**src/rtl/cache_mem_arbiter.sv**
```systemverilog
`default_nettype none
// ============================================================================
// Module   : cache_mem_arbiter
// Function : Round-robin sharing of one memory line port between the I-cache
//            and D-cache miss paths, with registered outputs and grant counters.
// Revision : 1.0
// ============================================================================
module cache_mem_arbiter #(
  parameter int LINE_WIDTH = 256,
  parameter int ADDR_WIDTH = 32,
  parameter int CNT_WIDTH  = 32
) (
  input  logic                  clk,
  input  logic                  rst,
  input  logic                  i_read,
  input  logic [ADDR_WIDTH-1:0] i_addr,
  output logic [LINE_WIDTH-1:0] i_rdata,
  output logic                  i_resp,
  input  logic                  d_read,
  input  logic                  d_write,
  input  logic [ADDR_WIDTH-1:0] d_addr,
  input  logic [LINE_WIDTH-1:0] d_wdata,
  output logic [LINE_WIDTH-1:0] d_rdata,
  output logic                  d_resp,
  output logic                  mem_read,
  output logic                  mem_write,
  output logic [ADDR_WIDTH-1:0] mem_addr,
  output logic [LINE_WIDTH-1:0] mem_wdata,
  input  logic [LINE_WIDTH-1:0] mem_rdata,
  input  logic                  mem_resp,
  output logic [CNT_WIDTH-1:0]  i_grants,
  output logic [CNT_WIDTH-1:0]  d_grants
);

  typedef enum logic [2:0] {
    IDLE    = 3'd0,
    SERVE_I = 3'd1,
    SERVE_D = 3'd2,
    RESP_I  = 3'd3,
    RESP_D  = 3'd4
  } state_t;

  localparam logic [CNT_WIDTH-1:0] c_CNT_ONE = CNT_WIDTH'(1);

  state_t                r_state, w_state;
  logic                  r_last_d, w_last_d;
  logic                  w_d_pend;
  logic                  w_mem_read, w_mem_write;
  logic [ADDR_WIDTH-1:0] w_mem_addr;
  logic [LINE_WIDTH-1:0] w_mem_wdata;
  logic [LINE_WIDTH-1:0] w_i_rdata, w_d_rdata;
  logic                  w_i_resp, w_d_resp;
  logic [CNT_WIDTH-1:0]  w_i_grants, w_d_grants;

  always_comb begin
    w_state     = r_state;
    w_last_d    = r_last_d;
    w_d_pend    = d_read | d_write;
    w_mem_read  = mem_read;
    w_mem_write = mem_write;
    w_mem_addr  = mem_addr;
    w_mem_wdata = mem_wdata;
    w_i_rdata   = i_rdata;
    w_d_rdata   = d_rdata;
    w_i_resp    = 1'b0;
    w_d_resp    = 1'b0;
    w_i_grants  = i_grants;
    w_d_grants  = d_grants;

    unique case (r_state)
      IDLE: begin
        // On contention the side that did not win last time goes first.
        if (i_read && (!w_d_pend || r_last_d)) begin
          w_state    = SERVE_I;
          w_last_d   = 1'b0;
          w_mem_read = 1'b1;
          w_mem_addr = i_addr;
        end else if (w_d_pend) begin
          w_state     = SERVE_D;
          w_last_d    = 1'b1;
          w_mem_read  = ~d_write;
          w_mem_write = d_write;
          w_mem_addr  = d_addr;
          w_mem_wdata = d_wdata;
        end
      end
      SERVE_I: begin
        if (mem_resp) begin
          w_state    = RESP_I;
          w_mem_read = 1'b0;
          w_i_resp   = 1'b1;
          w_i_rdata  = mem_rdata;
          w_i_grants = i_grants + c_CNT_ONE;
        end
      end
      SERVE_D: begin
        if (mem_resp) begin
          w_state     = RESP_D;
          w_mem_read  = 1'b0;
          w_mem_write = 1'b0;
          w_d_resp    = 1'b1;
          // Writebacks leave the last read line visible to the D-cache.
          if (mem_read) begin
            w_d_rdata = mem_rdata;
          end
          w_d_grants  = d_grants + c_CNT_ONE;
        end
      end
      RESP_I, RESP_D: w_state = IDLE;
      default:        w_state = IDLE;
    endcase
  end

  always_ff @(posedge clk or negedge rst) begin
    if (!rst) begin
      r_state   <= IDLE;
      r_last_d  <= 1'b1;
      mem_read  <= 1'b0;
      mem_write <= 1'b0;
      mem_addr  <= '0;
      mem_wdata <= '0;
      i_rdata   <= '0;
      d_rdata   <= '0;
      i_resp    <= 1'b0;
      d_resp    <= 1'b0;
      i_grants  <= '0;
      d_grants  <= '0;
    end else begin
      r_state   <= w_state;
      r_last_d  <= w_last_d;
      mem_read  <= w_mem_read;
      mem_write <= w_mem_write;
      mem_addr  <= w_mem_addr;
      mem_wdata <= w_mem_wdata;
      i_rdata   <= w_i_rdata;
      d_rdata   <= w_d_rdata;
      i_resp    <= w_i_resp;
      d_resp    <= w_d_resp;
      i_grants  <= w_i_grants;
      d_grants  <= w_d_grants;
    end
  end

endmodule
`default_nettype wire
```
**config.mk**
```make
export PLATFORM = ihp-sg13g2
export DESIGN_NAME = cache_mem_arbiter
export DESIGN_NICKNAME = d
export VERILOG_FILES = /design/src/rtl/cache_mem_arbiter.sv
export SDC_FILE = /design/constraint.sdc
export NUM_CORES = 1
export LEC_CHECK = 0
export BUFFER_PORTS_ARGS = -buffer_cell sg13g2_buf_2
export CORE_AREA = 18 18 475 478
export DETAILED_ROUTE_END_ITERATION = 16
export DIE_AREA = 0 0 493 496
export SLEW_MARGIN = 20
export SYNTH_ARGS = -nofsm -noshare
export SYNTH_HDL_FRONTEND = slang
export SYNTH_SLANG_ARGS = --single-unit
export TNS_END_PERCENT = 1
```
**constraint.sdc**
```tcl
create_clock -name clk -period 1.65 [get_ports clk]
set_clock_uncertainty 0.15 [all_clocks]
set_input_delay 0.0825 -clock clk [delete_from_list [all_inputs] [get_ports clk]]
set_output_delay 0.0825 -clock clk [all_outputs]
set_load 0.02 [all_outputs]
```
# Word level (Yosys, flattened, before mapping)
# Cells that the tools add are included.
[op_classes]
n_bitwise = 3
addsub = 2
mux = 19
reduce_logical = 16
n_eq_ne = 8
[op_table]
columns = ["operator", "n"]
rows = [
  ["$add 32x1->32 const B", 2],
  ["$mux 32", 2],
  ["$mux 3", 4],
  ["$reduce_and 3->1", 4],
  ["$mux 1", 10],
  ["$pmux 3 s3", 1],
  ["$ne 2x2->1 const B", 4],
  ["$reduce_and 2->1", 3],
  ["$reduce_bool 2->1", 3],
  ["$pmux 1 s2", 2],
  ["$reduce_and 4->1", 1],
  ["$eq 3x1->1 const B", 1],
  ["$eq 3x2->1 const B", 1],
  ["$logic_not 3->1", 1],
  ["$ne 3x3->1 const B", 1],
  ["$ne 2x1->1 const B", 1],
  ["$not 1->1", 2],
  ["$reduce_or 2->1", 1],
  ["$logic_and 1x1->1", 1],
  ["$logic_not 1->1", 1],
  ["$logic_or 1x1->1", 1],
  ["$or 1x1->1", 1],
]
[word_totals]
regBits = 872
in_bits = 582
word_cells = 60
out_inout_bits = 868

# Logic depth before layout (Yosys ltp)
# Gate-level depths: netlist of run 1.
[logic_depth]
ltp_word = 6
depth_mapped = 10

# Least setup slack after synthesis of run 1
# Ideal clock, no wire load.
[synth_timing]
path_kind = "flip-flop to flip-flop"
startpoint = "reg d_grants[11]"
endpoint = "reg d_grants[27]"
synth_period_minus_slack_ns = 1.477
stages_incl_launch_ff = 11
path_slack_ns = 0.173
n_path_buf = 5
setup_time_ns = 0.125
arrival_ns = 1.202
cell_sequence = "dfrbpq_1 -> buf_8 -> and4_1 -> buf_2 -> and3_1 -> buf_2 -> nand3_1 -> buf_4 -> buf_16 -> nor4_2 -> xor2_1"
[synth_between]
elab_chain_len = 1
[synth_lines]
columns = ["element", "line_no", "rtl"]
rows = [
  ["start: declaration", "32", "output logic [CNT_WIDTH-1:0] d_grants"],
  ["start signal: assignment", "140", "d_grants <= w_d_grants;"],
  ["$add 32x1->32", "106", "w_d_grants = d_grants + c_CNT_ONE;"],
]
# Every way passes these cells.
# A chain may end at the register's enable or synchronous reset.

# Final worst setup path of run 1
[layout_timing]
startpoint = "in d_write"
endpoint = "reg mem_addr[17]"
[layout_between]
elab_chain_len = 6
[layout_lines]
columns = ["element", "line_no", "rtl"]
rows = [
  ["start: declaration", "20", "input logic d_write,"],
  ["$or 1x1->1 *", "58", "w_d_pend = d_read | d_write;"],
  ["$logic_not 1->1", "73", "if (i_read && (!w_d_pend || r_last_d)) begin"],
  ["$logic_or 1x1->1", "73", ""],
  ["$logic_and 1x1->1", "73", ""],
  ["$reduce_bool 2->1 (no line)", "n/a", ""],
  ["$reduce_and 2->1 (no line)", "n/a", ""],
  ["end signal: assignment", "133", "mem_addr <= w_mem_addr;"],
  ["end: declaration", "27", "output logic [ADDR_WIDTH-1:0] mem_addr,"],
]
# Every way passes the cells marked *; elsewhere a longest branch is shown, timed or not.

==> run summary, run 1 <==
status - complete, but fails checks
violated checks - fanout limit
first-pass GRT wire length - 301 mm
CTS sink cnt - 872
Synth Register Bits - 872
die width - 493 um
DP Area - 76900 um2
unrepaired setup endpoints after global routing - yes
max incr delay on CP - 0.40 ns
n_taps - 0
full die area - 245000 um2
CTS tree - done
Yosys cell types - 29
vias per cell - 6.10
worst slack, placed - -0.0718 ns
FF-to-FF path depth - 7
clk slew on worst S/H paths - 0.02 ns
P_leak - 8210 nW
Peak VDD IR - 0.0218 V
Clk Latency, worst-skew pair - 0.38 ns
RD Place Congestion - 0.667
Worst Path Required - 1.75 ns
core footprint - 209000 um2
Max Cap Violations - 0
First DRT Iteration DRCs - 1809
total power - 93.5 mW
fmax - 0.608 GHz
dominant cell type by area after synthesis - dfrbpq_1
design area - 93500 um2
GRT Overall Usage - 0.116
synthesized area - 61800 um2
vias in the first global route - 29600
Boundary Pins - 1450
Yosys top cell area share - 0.691
Setup Viol. Count Final - 0
fin crit period - 1.65 ns
data arrival time of the worst path - 1.75 ns
final period utilization - 0.997
most common flop cell mapped by yosys - dfrbpq_1
WL/cell - 51.2 um
detailed-router iteration count before antenna repair - 7
drt total wl - 230 mm
power density cells - 1000 nW/um2
via count - 27500
Final Util - 0.448
crit path cell chain - dlygate4sd3_1, buf_2, nor2_1, o21ai_1, buf_4, buf_1, mux2_1, dlygate4sd3_1, mux2_1
dpl hpwl - 184 mm
startpoint types - input pin
htree depth - 4
gr ovfl total - 0
CTS Buf Count - 126
share of layout cells above drive strength 1 - 0.392
setup ws final - 0.00436 ns
Worst R2R Start - r_last_d
Die Ht - 496 um
Root Buffer - buf_16
starting density of the core - 0.296
P&R area growth vs syn - 51.3%
CP Capture Type - register
syn_nets - 2627
largest net degree at the start of global routing - 17
Critical Path Slowest Stage Cell - dlygate4sd3_1
crit-path max FO - 8
relative max-transition margin - 0.884
worst r2r dst - mem_addr[17]
hold crit path type - input pin to asynchronous set/reset pin
CTS Buffer Depth - 3
crit path kind - input pin to register
Syn Area/Cell - 30.2 um2
top cells by count, synth - 872 x dfrbpq_1, 832 x mux2_1, 55 x buf_4
ANT nets after route - 0
most common cell in the netlist - dfrbpq_1
Least-Margin Pin Slew - 0.292 ns
Port Buf Inserts - 1449
yosys warns - 1
Seq/Total Area, Yosys - 0.691
max-slew violations - 0
Area contributors post-synth - dfrbpq_1 69%, mux2_1 24%, buf_4 1.3%, xnor2_1 0.99%, buf_2 0.75%
Mapped Cells - 2045
max-fanout violation count - 1
final hold violation count - 0
DRC - 0
antenna violations before repair - 14
Final Net Count - 5083
Worst R2R Setup Slack - 0.01 ns
Site Rows - 121
==> cell families after synthesis <==
| family | after synthesis | share of synthesized area |
|---|---|---|
| simple gates | 120 | 0.0194 |
| xor+xnor | 64 | 0.0150 |
| flops | 872 | 0.691 |
| buf+inv | 145 | 0.0288 |
| mux | 832 | 0.244 |
| compound gates | 12 | 0.00179 |
==> stage by stage <==
stage | setup TNS [ns] | hold WS, ns | instances
after CTS | 0 | 0.000101 | 4495
after global placement | 0 | 0.118 | 3712
after detailed placement | -0.480 | 0.123 | 3716
after global routing | -0.148 | 0.000803 | 4503
final | 0 | 0.112 | 4503
after floorplan | 0 | 0.0295 | 2045
==> worst max-delay path, delay by kind of cell <==
family / cells / cell delay (ns)
AOI/OAI and AO/OA: 1 / 0.09
buffers and inverters: 5 / 1.17
muxes: 2 / 0.32
and+or+nand+nor: 1 / 0.06
==> state kept, by name, summed over array words and instances, names as in the netlist <==
register and count:
i_grants 32, mem_read 1, mem_wdata 256, d_rdata 256
r_last_d 1, mem_addr 32, r_state 3, d_resp 1
d_grants 32, i_resp 1, mem_write 1, i_rdata 256
==> layout by cell type (no fill, tap or decap), types with 2 or more instances in the layout <==
cell type,instances
buf_4,36
inv_1,12
nor4_2,5
nand2_1,24
nand2_2,2
o21ai_1,6
nand4_1,16
nor2_1,13
nand2b_1,2
and4_1,6
and2_1,6
dfrbpq_1,871
nor4_1,3
buf_16,130
nor3_1,10
nor2_2,3
mux2_1,832
a21oi_1,5
buf_1,184
buf_2,1545
and3_1,4
buf_8,39
nor3_2,3
xnor2_1,42
nand3_1,19
xor2_1,22
nand2b_2,2
dlygate4sd3_1,656
==> per-layer routing <==
| metal | global-route usage | vias up | wire (um) |
|---|---|---|---|
| Metal2 | 0.255 | 13700 | 109000 |
| Metal3 | 0.205 | 888 | 112000 |
| Metal4 | 0.00565 | 61 | 7970 |
| Metal5 | 0.00179 | - | 1340 |
| Metal1 | - | 12800 | - |
==> timing repair <==
| item | CTS | global route |
|---|---|---|
| resized for setup | 2 | 16 |
| setup buffers | 0 | 1 |
| gates cloned | 0 | 0 |
| pin swaps | 0 | 2 |
| hold buffers | 650 | 6 |
| setup endpoints to repair | 16 | 63 |
| hold endpoints to repair | 819 | 8 |
==> where the power goes <==
group	internal (mW)	switching (mW)	total (mW)
combinational	13.9	15.3	29.2
clock	11.3	6.29	17.6
sequential	42.3	4.35	46.6
==> cell type report <==
class | instances | area, um2
Clock buffer | 129 | 5850
Timing Repair Buffer | 2461 | 27600
Antenna cell | 1 | 5.44
Fill cell | 11300 | 115000
Multi-Input combinational cell | 1028 | 17300
Inverter | 12 | 65.3
Sequential cell | 872 | 42700
==> worst max-delay path by stage <==
stage | depth (start not counted) | startpoint | slack (ns) | to
2_1_floorplan | 10 | d_grants[11] | 0.17 | d_grants[27]
3_3_place_gp | 6 | r_state[2] | 0.01 | d_rdata[227]
3_5_place_dp | 8 | r_state[1] | -0.07 | d_rdata[11]
4_1_cts | 7 | r_last_d | 0.01 | mem_addr[25]
5_1_grt | 7 | r_last_d | -0.03 | mem_addr[17]
6_report | 9 | d_write | 0.004 | mem_addr[17]
(Power assumes the default switching activity.)
==> inputs of run 2 (changes only) <==
--- a/config.mk
+++ b/config.mk
@@ -9,6 +9,7 @@
 export CORE_AREA = 18 18 475 478
 export DETAILED_ROUTE_END_ITERATION = 16
 export DIE_AREA = 0 0 493 496
+export PLACE_DENSITY_LB_ADDON = 0.25
 export SLEW_MARGIN = 20
 export SYNTH_ARGS = -nofsm -noshare
 export SYNTH_HDL_FRONTEND = slang
==> run summary, run 2 (synthesized netlist as in run 1, its figures left out) <==
status - complete, but fails checks (unchanged)
violated checks - fanout limit (unchanged)
FF-to-FF path depth - 7 (unchanged)
DRC - 0 (unchanged)
drt total wl - 222 mm (was 230 mm)
first-pass GRT wire length - 291 mm (was 301 mm)
GRT Overall Usage - 0.111 (was 0.116)
total power - 93.4 mW (was 93.5 mW)
DRT Metal2 WL - 109 mm (about the same)
Metal4 wire len - 4.75 mm (was 7.97 mm)
Worst Hold Endpoint - i_grants[31]
GR Util Metal2 - 0.246 (was 0.255)
Switching Share - 0.274 (was 0.278)
crit path kind - input pin to register (unchanged)
fin crit period - 1.64 ns (was 1.65 ns)
n_taps - 0 (unchanged)
Setup Viol. Count Final - 0 (unchanged)
hold crit path type - register to register (was input pin to asynchronous set/reset pin)
dpl hpwl - 180 mm (was 184 mm)
crit path cell chain - dlygate4sd3_1, buf_2, nor2_1, o21ai_1, buf_4, buf_2, mux2_1, dlygate4sd3_1, mux2_1 (was dlygate4sd3_1, buf_2, nor2_1, o21ai_1, buf_4, buf_1, mux2_1, dlygate4sd3_1, mux2_1)
CTS Buf Count - 127 (was 126)
worst path bufs/invs - 5 (unchanged)
min-delay src - i_grants[31]
vias per cell - 5.79 (was 6.10)
antenna violations before repair - 12 (was 14)
Worst R2R Start - r_last_d (unchanged)
full die area - 245000 um2 (unchanged)
Site Rows - 121 (unchanged)
Root Buffer - buf_16 (unchanged)
htree depth - 4 (unchanged)
die width - 493 um (unchanged)
Final Net Count - 5264 (was 5083)
WL/cell - 47.4 um (was 51.2 um)
final period utilization - 0.992 (was 0.997)
final hold violation count - 0 (unchanged)
P_leak - 8030 nW (was 8210 nW)
Clk Latency, worst-skew pair - 0.37 ns (was 0.38 ns)
P&R area growth vs syn - 55.5% (was 51.3%)
Int Pwr - 67.8 mW (was 67.5 mW)
share of layout cells above drive strength 1 - 0.368 (was 0.392)
sequential share of power - 0.496 (was 0.499)
gr ovfl total - 0 (unchanged)
Logic pwr share - 0.314 (was 0.313)
Clock power frac - 0.190 (was 0.189)
relative max-transition margin - 0.875 (was 0.884)
largest net degree at the start of global routing - 17 (unchanged)
max incr delay on CP - 0.41 ns (was 0.40 ns)
Peak VDD IR - 0.0181 V (was 0.0218 V)
Non-Filler Instances - 4689 (was 4503)
CP Capture Type - register (unchanged)
hold depth - 1
max-fanout violation count - 1 (unchanged)
starting density of the core - 0.296 (unchanged)
GR peak layer - Metal2 (unchanged)
Final Util - 0.461 (was 0.448)
Switching Power - 25.6 mW (was 26.0 mW)
grt Metal3 use - 0.201 (was 0.205)
Die Ht - 496 um (unchanged)
RD Place Congestion - 0.668 (was 0.667)
CTS tree - done (unchanged)
most frequent cells in the layout - 1520 x buf_2, 872 x dfrbpq_1, 832 x mux2_1, 815 x dlygate4sd3_1, 247 x buf_1 (was 1545 x buf_2, 871 x dfrbpq_1, 832 x mux2_1, 656 x dlygate4sd3_1, 184 x buf_1)
max-slew violations - 0 (unchanged)
Worst R2R Setup Slack - 0.01 ns (about the same)
commonest non-fill, non-tap cell in the layout - buf_2 (unchanged)
Metal3 WL - 108 mm (was 112 mm)
First DRT Iteration DRCs - 1623 (was 1809)
CP top delay family - buffers and inverters (unchanged)
CTS Buffer Depth - 3 (unchanged)
core footprint - 209000 um2 (unchanged)
Setup Total Neg Slack - 0 ns (unchanged)
Port Buf Inserts - 1449 (unchanged)
ANT nets after route - 0 (unchanged)
unrepaired setup endpoints after global routing - yes (unchanged)
fmax - 0.611 GHz (was 0.608 GHz)
CP startpoint - d_write (unchanged)
clk slew on worst S/H paths - 0.03 ns (was 0.02 ns)
cell count after placement - 3738 (was 3716)
data arrival time of the worst path - 1.75 ns (about the same)
via count - 27100 (was 27500)
power density cells - 971 nW/um2 (was 1000 nW/um2)
vias in the first global route - 30000 (was 29600)
crit-path max FO - 8 (unchanged)
Least-Margin Pin Slew - 0.313 ns (was 0.292 ns)
CTS sink cnt - 872 (unchanged)
Largest regs - d_rdata (256), i_rdata (256), mem_wdata (256) (unchanged)
Worst Path Required - 1.76 ns (was 1.75 ns)
grt Metal4 use - 0.00109 (was 0.00565)
startpoint types - input pin (unchanged)
Boundary Pins - 1450 (unchanged)
worst r2r dst - mem_addr[10] (was mem_addr[17])
Critical Path Slowest Stage Cell - dlygate4sd3_1 (unchanged)
Max Cap Violations - 0 (unchanged)
Hold Slack - 0.126 ns (was 0.112 ns)
detailed-router iteration count before antenna repair - 5 (was 7)
-- run 2: layer usage --
metal,up-vias,share of wire
Metal1,13200,-
Metal2,13300,0.49
Metal3,563,0.49
Metal4,26,0.021
Metal5,-,0.0011
-- run 2: worst register-to-register path: stages, from the launching register on --
cell and delay (ns):
dfrbpq_1 0.19, inv_1 0.05, o21ai_1 0.10, buf_4 0.14
buf_2 0.16, mux2_1 0.21, dlygate4sd3_1 0.41, mux2_1 0.12
-- run 2: through the flow --
step           setup slack [ns]  cell area [um2]
4_1_cts                 0.00161            95500
3_5_place_dp             -0.141            76900
6_report                 0.0129            96200
5_1_grt                 -0.0272            96200
2_1_floorplan             0.173            61800
3_3_place_gp             0.0223            76900
-- run 2: layout make-up --
| type | count | area [um2] |
|---|---|---|
| fill | 11400 | 113000 |
| sequential | 872 | 42700 |
| timing repair buffer | 2641 | 30100 |
| multi-input combinational | 1028 | 17400 |
| clock buffer | 130 | 5900 |
| inverter | 12 | 65.3 |
| antenna | 4 | 21.8 |
| clock inverter | 2 | 10.9 |
-- run 2: power groups by stage --
| stage | Clock [mW] | Combinational, mW | Sequential [mW] |
|---|---|---|---|
| after detailed placement | 0 | 27.8 | 46.2 |
| after global placement | 0 | 27.7 | 46.3 |
| final | 17.8 | 29.3 | 46.3 |
| after floorplan | 0 | 9.46 | 50.6 |
| after CTS | 17.8 | 29.0 | 46.2 |
| after global routing | 18.6 | 30.6 | 47.1 |
-- run 2: what timing repair did --
item                                    CTS  global route
resized for setup                         0             9
setup buffers                             0             0
endpoints found under the hold margin   826            26
hold buffers                            775            40
endpoints found under the setup margin    0            44
-- run 2: worst max-delay path by stage --
stage,to,cells past startpoint
floorplan,d_grants[27],10
global placement,i_rdata[35],7
detailed placement,i_rdata[103],8
CTS,i_grants[26],6
global route,mem_addr[10],7
finish,mem_addr[10],9
==> inputs of run 3 (changes only) <==
--- a/config.mk
+++ b/config.mk
@@ -5,10 +5,10 @@
 export SDC_FILE = /design/constraint.sdc
 export NUM_CORES = 1
 export LEC_CHECK = 0
-export BUFFER_PORTS_ARGS = -buffer_cell sg13g2_buf_2
 export CORE_AREA = 18 18 475 478
 export DETAILED_ROUTE_END_ITERATION = 16
 export DIE_AREA = 0 0 493 496
+export DONT_BUFFER_PORTS = 1
 export PLACE_DENSITY_LB_ADDON = 0.25
 export SLEW_MARGIN = 20
 export SYNTH_ARGS = -nofsm -noshare
==> constraint.sdc (replaced) <==
create_clock -name clk -period 2.1 [get_ports clk]
set_clock_uncertainty 0.15 [all_clocks]
set_input_delay 0.105 -clock clk [delete_from_list [all_inputs] [get_ports clk]]
set_output_delay 0.105 -clock clk [all_outputs]
set_load 0.02 [all_outputs]
==> run summary, run 3 (synthesized netlist as in run 1, its figures left out) <==
largest net degree at the start of global routing - 199 (was 17)
DRC - 0 (unchanged)
Metal4 wire len - 5.74 mm (was 4.75 mm)
Worst R2R Setup Slack - 0.10 ns (was 0.01 ns)
worst r2r dst - mem_wdata[94] (was mem_addr[10])
CP top delay family - buffers and inverters (unchanged)
violated checks - hold timing, fanout limit (was fanout limit)
full die area - 245000 um2 (unchanged)
starting density of the core - 0.296 (unchanged)
core footprint - 209000 um2 (unchanged)
commonest non-fill, non-tap cell in the layout - dlygate4sd3_1 (was buf_2)
fmax - 0.498 GHz
Least-Margin Pin Slew - 0.460 ns (was 0.313 ns)
Clk Latency, worst-skew pair - 0.37 ns (about the same)
fin crit period - 2.01 ns
via count - 23700 (was 27100)
unrepaired setup endpoints after global routing - yes (unchanged)
Worst Path Required - 2.20 ns (was 1.76 ns)
status - complete, but fails checks (unchanged)
worst path bufs/invs - 5 (unchanged)
RD Place Congestion - 0.716 (was 0.668)
clk slew on worst S/H paths - 0.03 ns (about the same)
Setup Viol. Count Final - 0 (unchanged)
First DRT Iteration DRCs - 1595 (was 1623)
Hold Slack - -0.296 ns (was 0.126 ns)
P&R area growth vs syn - 38.1% (was 55.5%)
Metal3 WL - 103 mm (was 108 mm)
Max Cap Violations - 0 (unchanged)
GRT Overall Usage - 0.103 (was 0.111)
Non-Filler Instances - 3378 (was 4689)
max-fanout violation count - 1 (unchanged)
hold crit path type - input pin to asynchronous set/reset pin (was register to register)
antenna violations before repair - 26 (was 12)
n_taps - 0 (unchanged)
final period utilization - 0.956
Largest regs - d_rdata (256), i_rdata (256), mem_wdata (256) (unchanged)
cell count after placement - 2213 (was 3738)
crit-path max FO - 8 (unchanged)
relative max-transition margin - 0.817 (was 0.875)
htree depth - 4 (unchanged)
Worst R2R Start - r_state[1] (was r_last_d)
data arrival time of the worst path - 2.11 ns (was 1.75 ns)
CP Capture Type - register (unchanged)
crit path cell chain - dlygate4sd3_1, nor2_1, o21ai_1, buf_8, buf_4, buf_1, mux2_1, dlygate4sd3_1, mux2_1 (was dlygate4sd3_1, buf_2, nor2_1, o21ai_1, buf_4, buf_2, mux2_1, dlygate4sd3_1, mux2_1)
detailed-router iteration count before antenna repair - 5 (unchanged)
CTS Buffer Depth - 3 (unchanged)
ANT nets after route - 0 (unchanged)
vias per cell - 7.03 (was 5.79)
power density cells - 848 nW/um2 (was 971 nW/um2)
Boundary Pins - 1450 (unchanged)
vias in the first global route - 22200 (was 30000)
multi-input logic area - 17300 um2 (was 17400 um2)
FF-to-FF path depth - 9 (was 7)
FF+latch area - 42700 um2 (unchanged)
Die Ht - 496 um (unchanged)
Port Buf Inserts - 0 (was 1449)
first-pass GRT wire length - 262 mm (was 291 mm)
gr ovfl total - 0 (unchanged)
share of layout cells above drive strength 1 - 0.0605 (was 0.368)
max incr delay on CP - 0.42 ns (was 0.41 ns)
drt total wl - 217 mm (was 222 mm)
CTS tree - done (unchanged)
Critical Path Slowest Stage Cell - dlygate4sd3_1 (unchanged)
startpoint types - input pin (unchanged)
Peak VDD IR - 0.0143 V (was 0.0181 V)
Site Rows - 121 (unchanged)
WL/cell - 64.3 um (was 47.4 um)
final hold violation count - 196 (was 0)
die width - 493 um (unchanged)
filler instances - 11400 (about the same)
Final Net Count - 3955 (was 5264)
dpl hpwl - 169 mm (was 180 mm)
most frequent cells in the layout - 1032 x dlygate4sd3_1, 872 x dfrbpq_1, 832 x mux2_1, 240 x buf_1, 129 x buf_16 (was 1520 x buf_2, 872 x dfrbpq_1, 832 x mux2_1, 815 x dlygate4sd3_1, 247 x buf_1)
P_leak - 8660 nW (was 8030 nW)
CTS Buf Count - 126 (was 127)
max-slew violations - 0 (unchanged)
Root Buffer - buf_16 (unchanged)
CTS sink cnt - 872 (unchanged)
total power - 72.4 mW (was 93.4 mW)
DRT Metal2 WL - 107 mm (was 109 mm)
crit path kind - input pin to register (unchanged)
-- run 3: worst register-to-register path: cells and delay by family (launching register included) --
| family | cells | stage delay, ns |
|---|---|---|
| buffers and inverters | 5 | 1.02 |
| and+or+nand+nor | 3 | 0.29 |
| DFF | 1 | 0.25 |
| muxes | 1 | 0.19 |
-- run 3: worst max path at each step --
stage | start | to | slack, ns | cells past startpoint
2_1_floorplan | d_grants[11] | d_grants[27] | 0.62 | 10
3_3_place_gp | rst | mem_wdata[123] | 0.19 | 5
3_5_place_dp | rst | mem_wdata[107] | 0.10 | 7
4_1_cts | r_state[0] | i_rdata[210] | 0.008 | 9
5_1_grt | r_state[0] | d_rdata[143] | -0.009 | 9
6_report | d_write | mem_addr[4] | 0.09 | 9
-- run 3: power by group --
group | internal (mW) | switching, mW
clock | 8.91 | 4.95
combinational | 10.4 | 3.96
sequential | 33.3 | 10.9
total | 52.6 | 19.8
-- run 3: through the flow --
stage / cell area [um2] / setup WS (ns) / hold slack, ns / util / TNS [ns]
3_3_place_gp: 62600 / 0.192 / 0.0861 / 0.300 / 0
4_1_cts: 76100 / 0.00775 / -0.428 / 0.365 / 0
3_5_place_dp: 62600 / 0.104 / 0.0858 / 0.300 / 0
2_1_floorplan: 61800 / 0.623 / 0.0520 / - / 0
6_report: 85400 / 0.0916 / -0.296 / 0.409 / 0
5_1_grt: 85400 / -0.00904 / -0.398 / 0.409 / -0.0227
-- run 3: per-layer routing --
| metal | share of wire | GRT usage |
|---|---|---|
| Metal2 | 0.49 | 0.229 |
| Metal3 | 0.48 | 0.182 |
| Metal4 | 0.026 | 0.00311 |
| Metal5 | 0.0038 | 0.00311 |
-- run 3: layout make-up --
| cell class | instances | share of cell area |
|---|---|---|
| clock buffer | 129 | 0.0685 |
| sequential | 872 | 0.500 |
| antenna | 4 | 0.000255 |
| timing repair buffer | 1333 | 0.227 |
| multi-input combinational | 1028 | 0.203 |
| inverter | 12 | 0.000765 |
-- run 3: what timing repair did --
item / CTS / global route
setup endpoints to repair: 0 / 69
setup buffers: 0 / 0
hold endpoints to repair: 1033 / 690
hold buffers: 469 / 563
gates resized for setup: 0 / 25
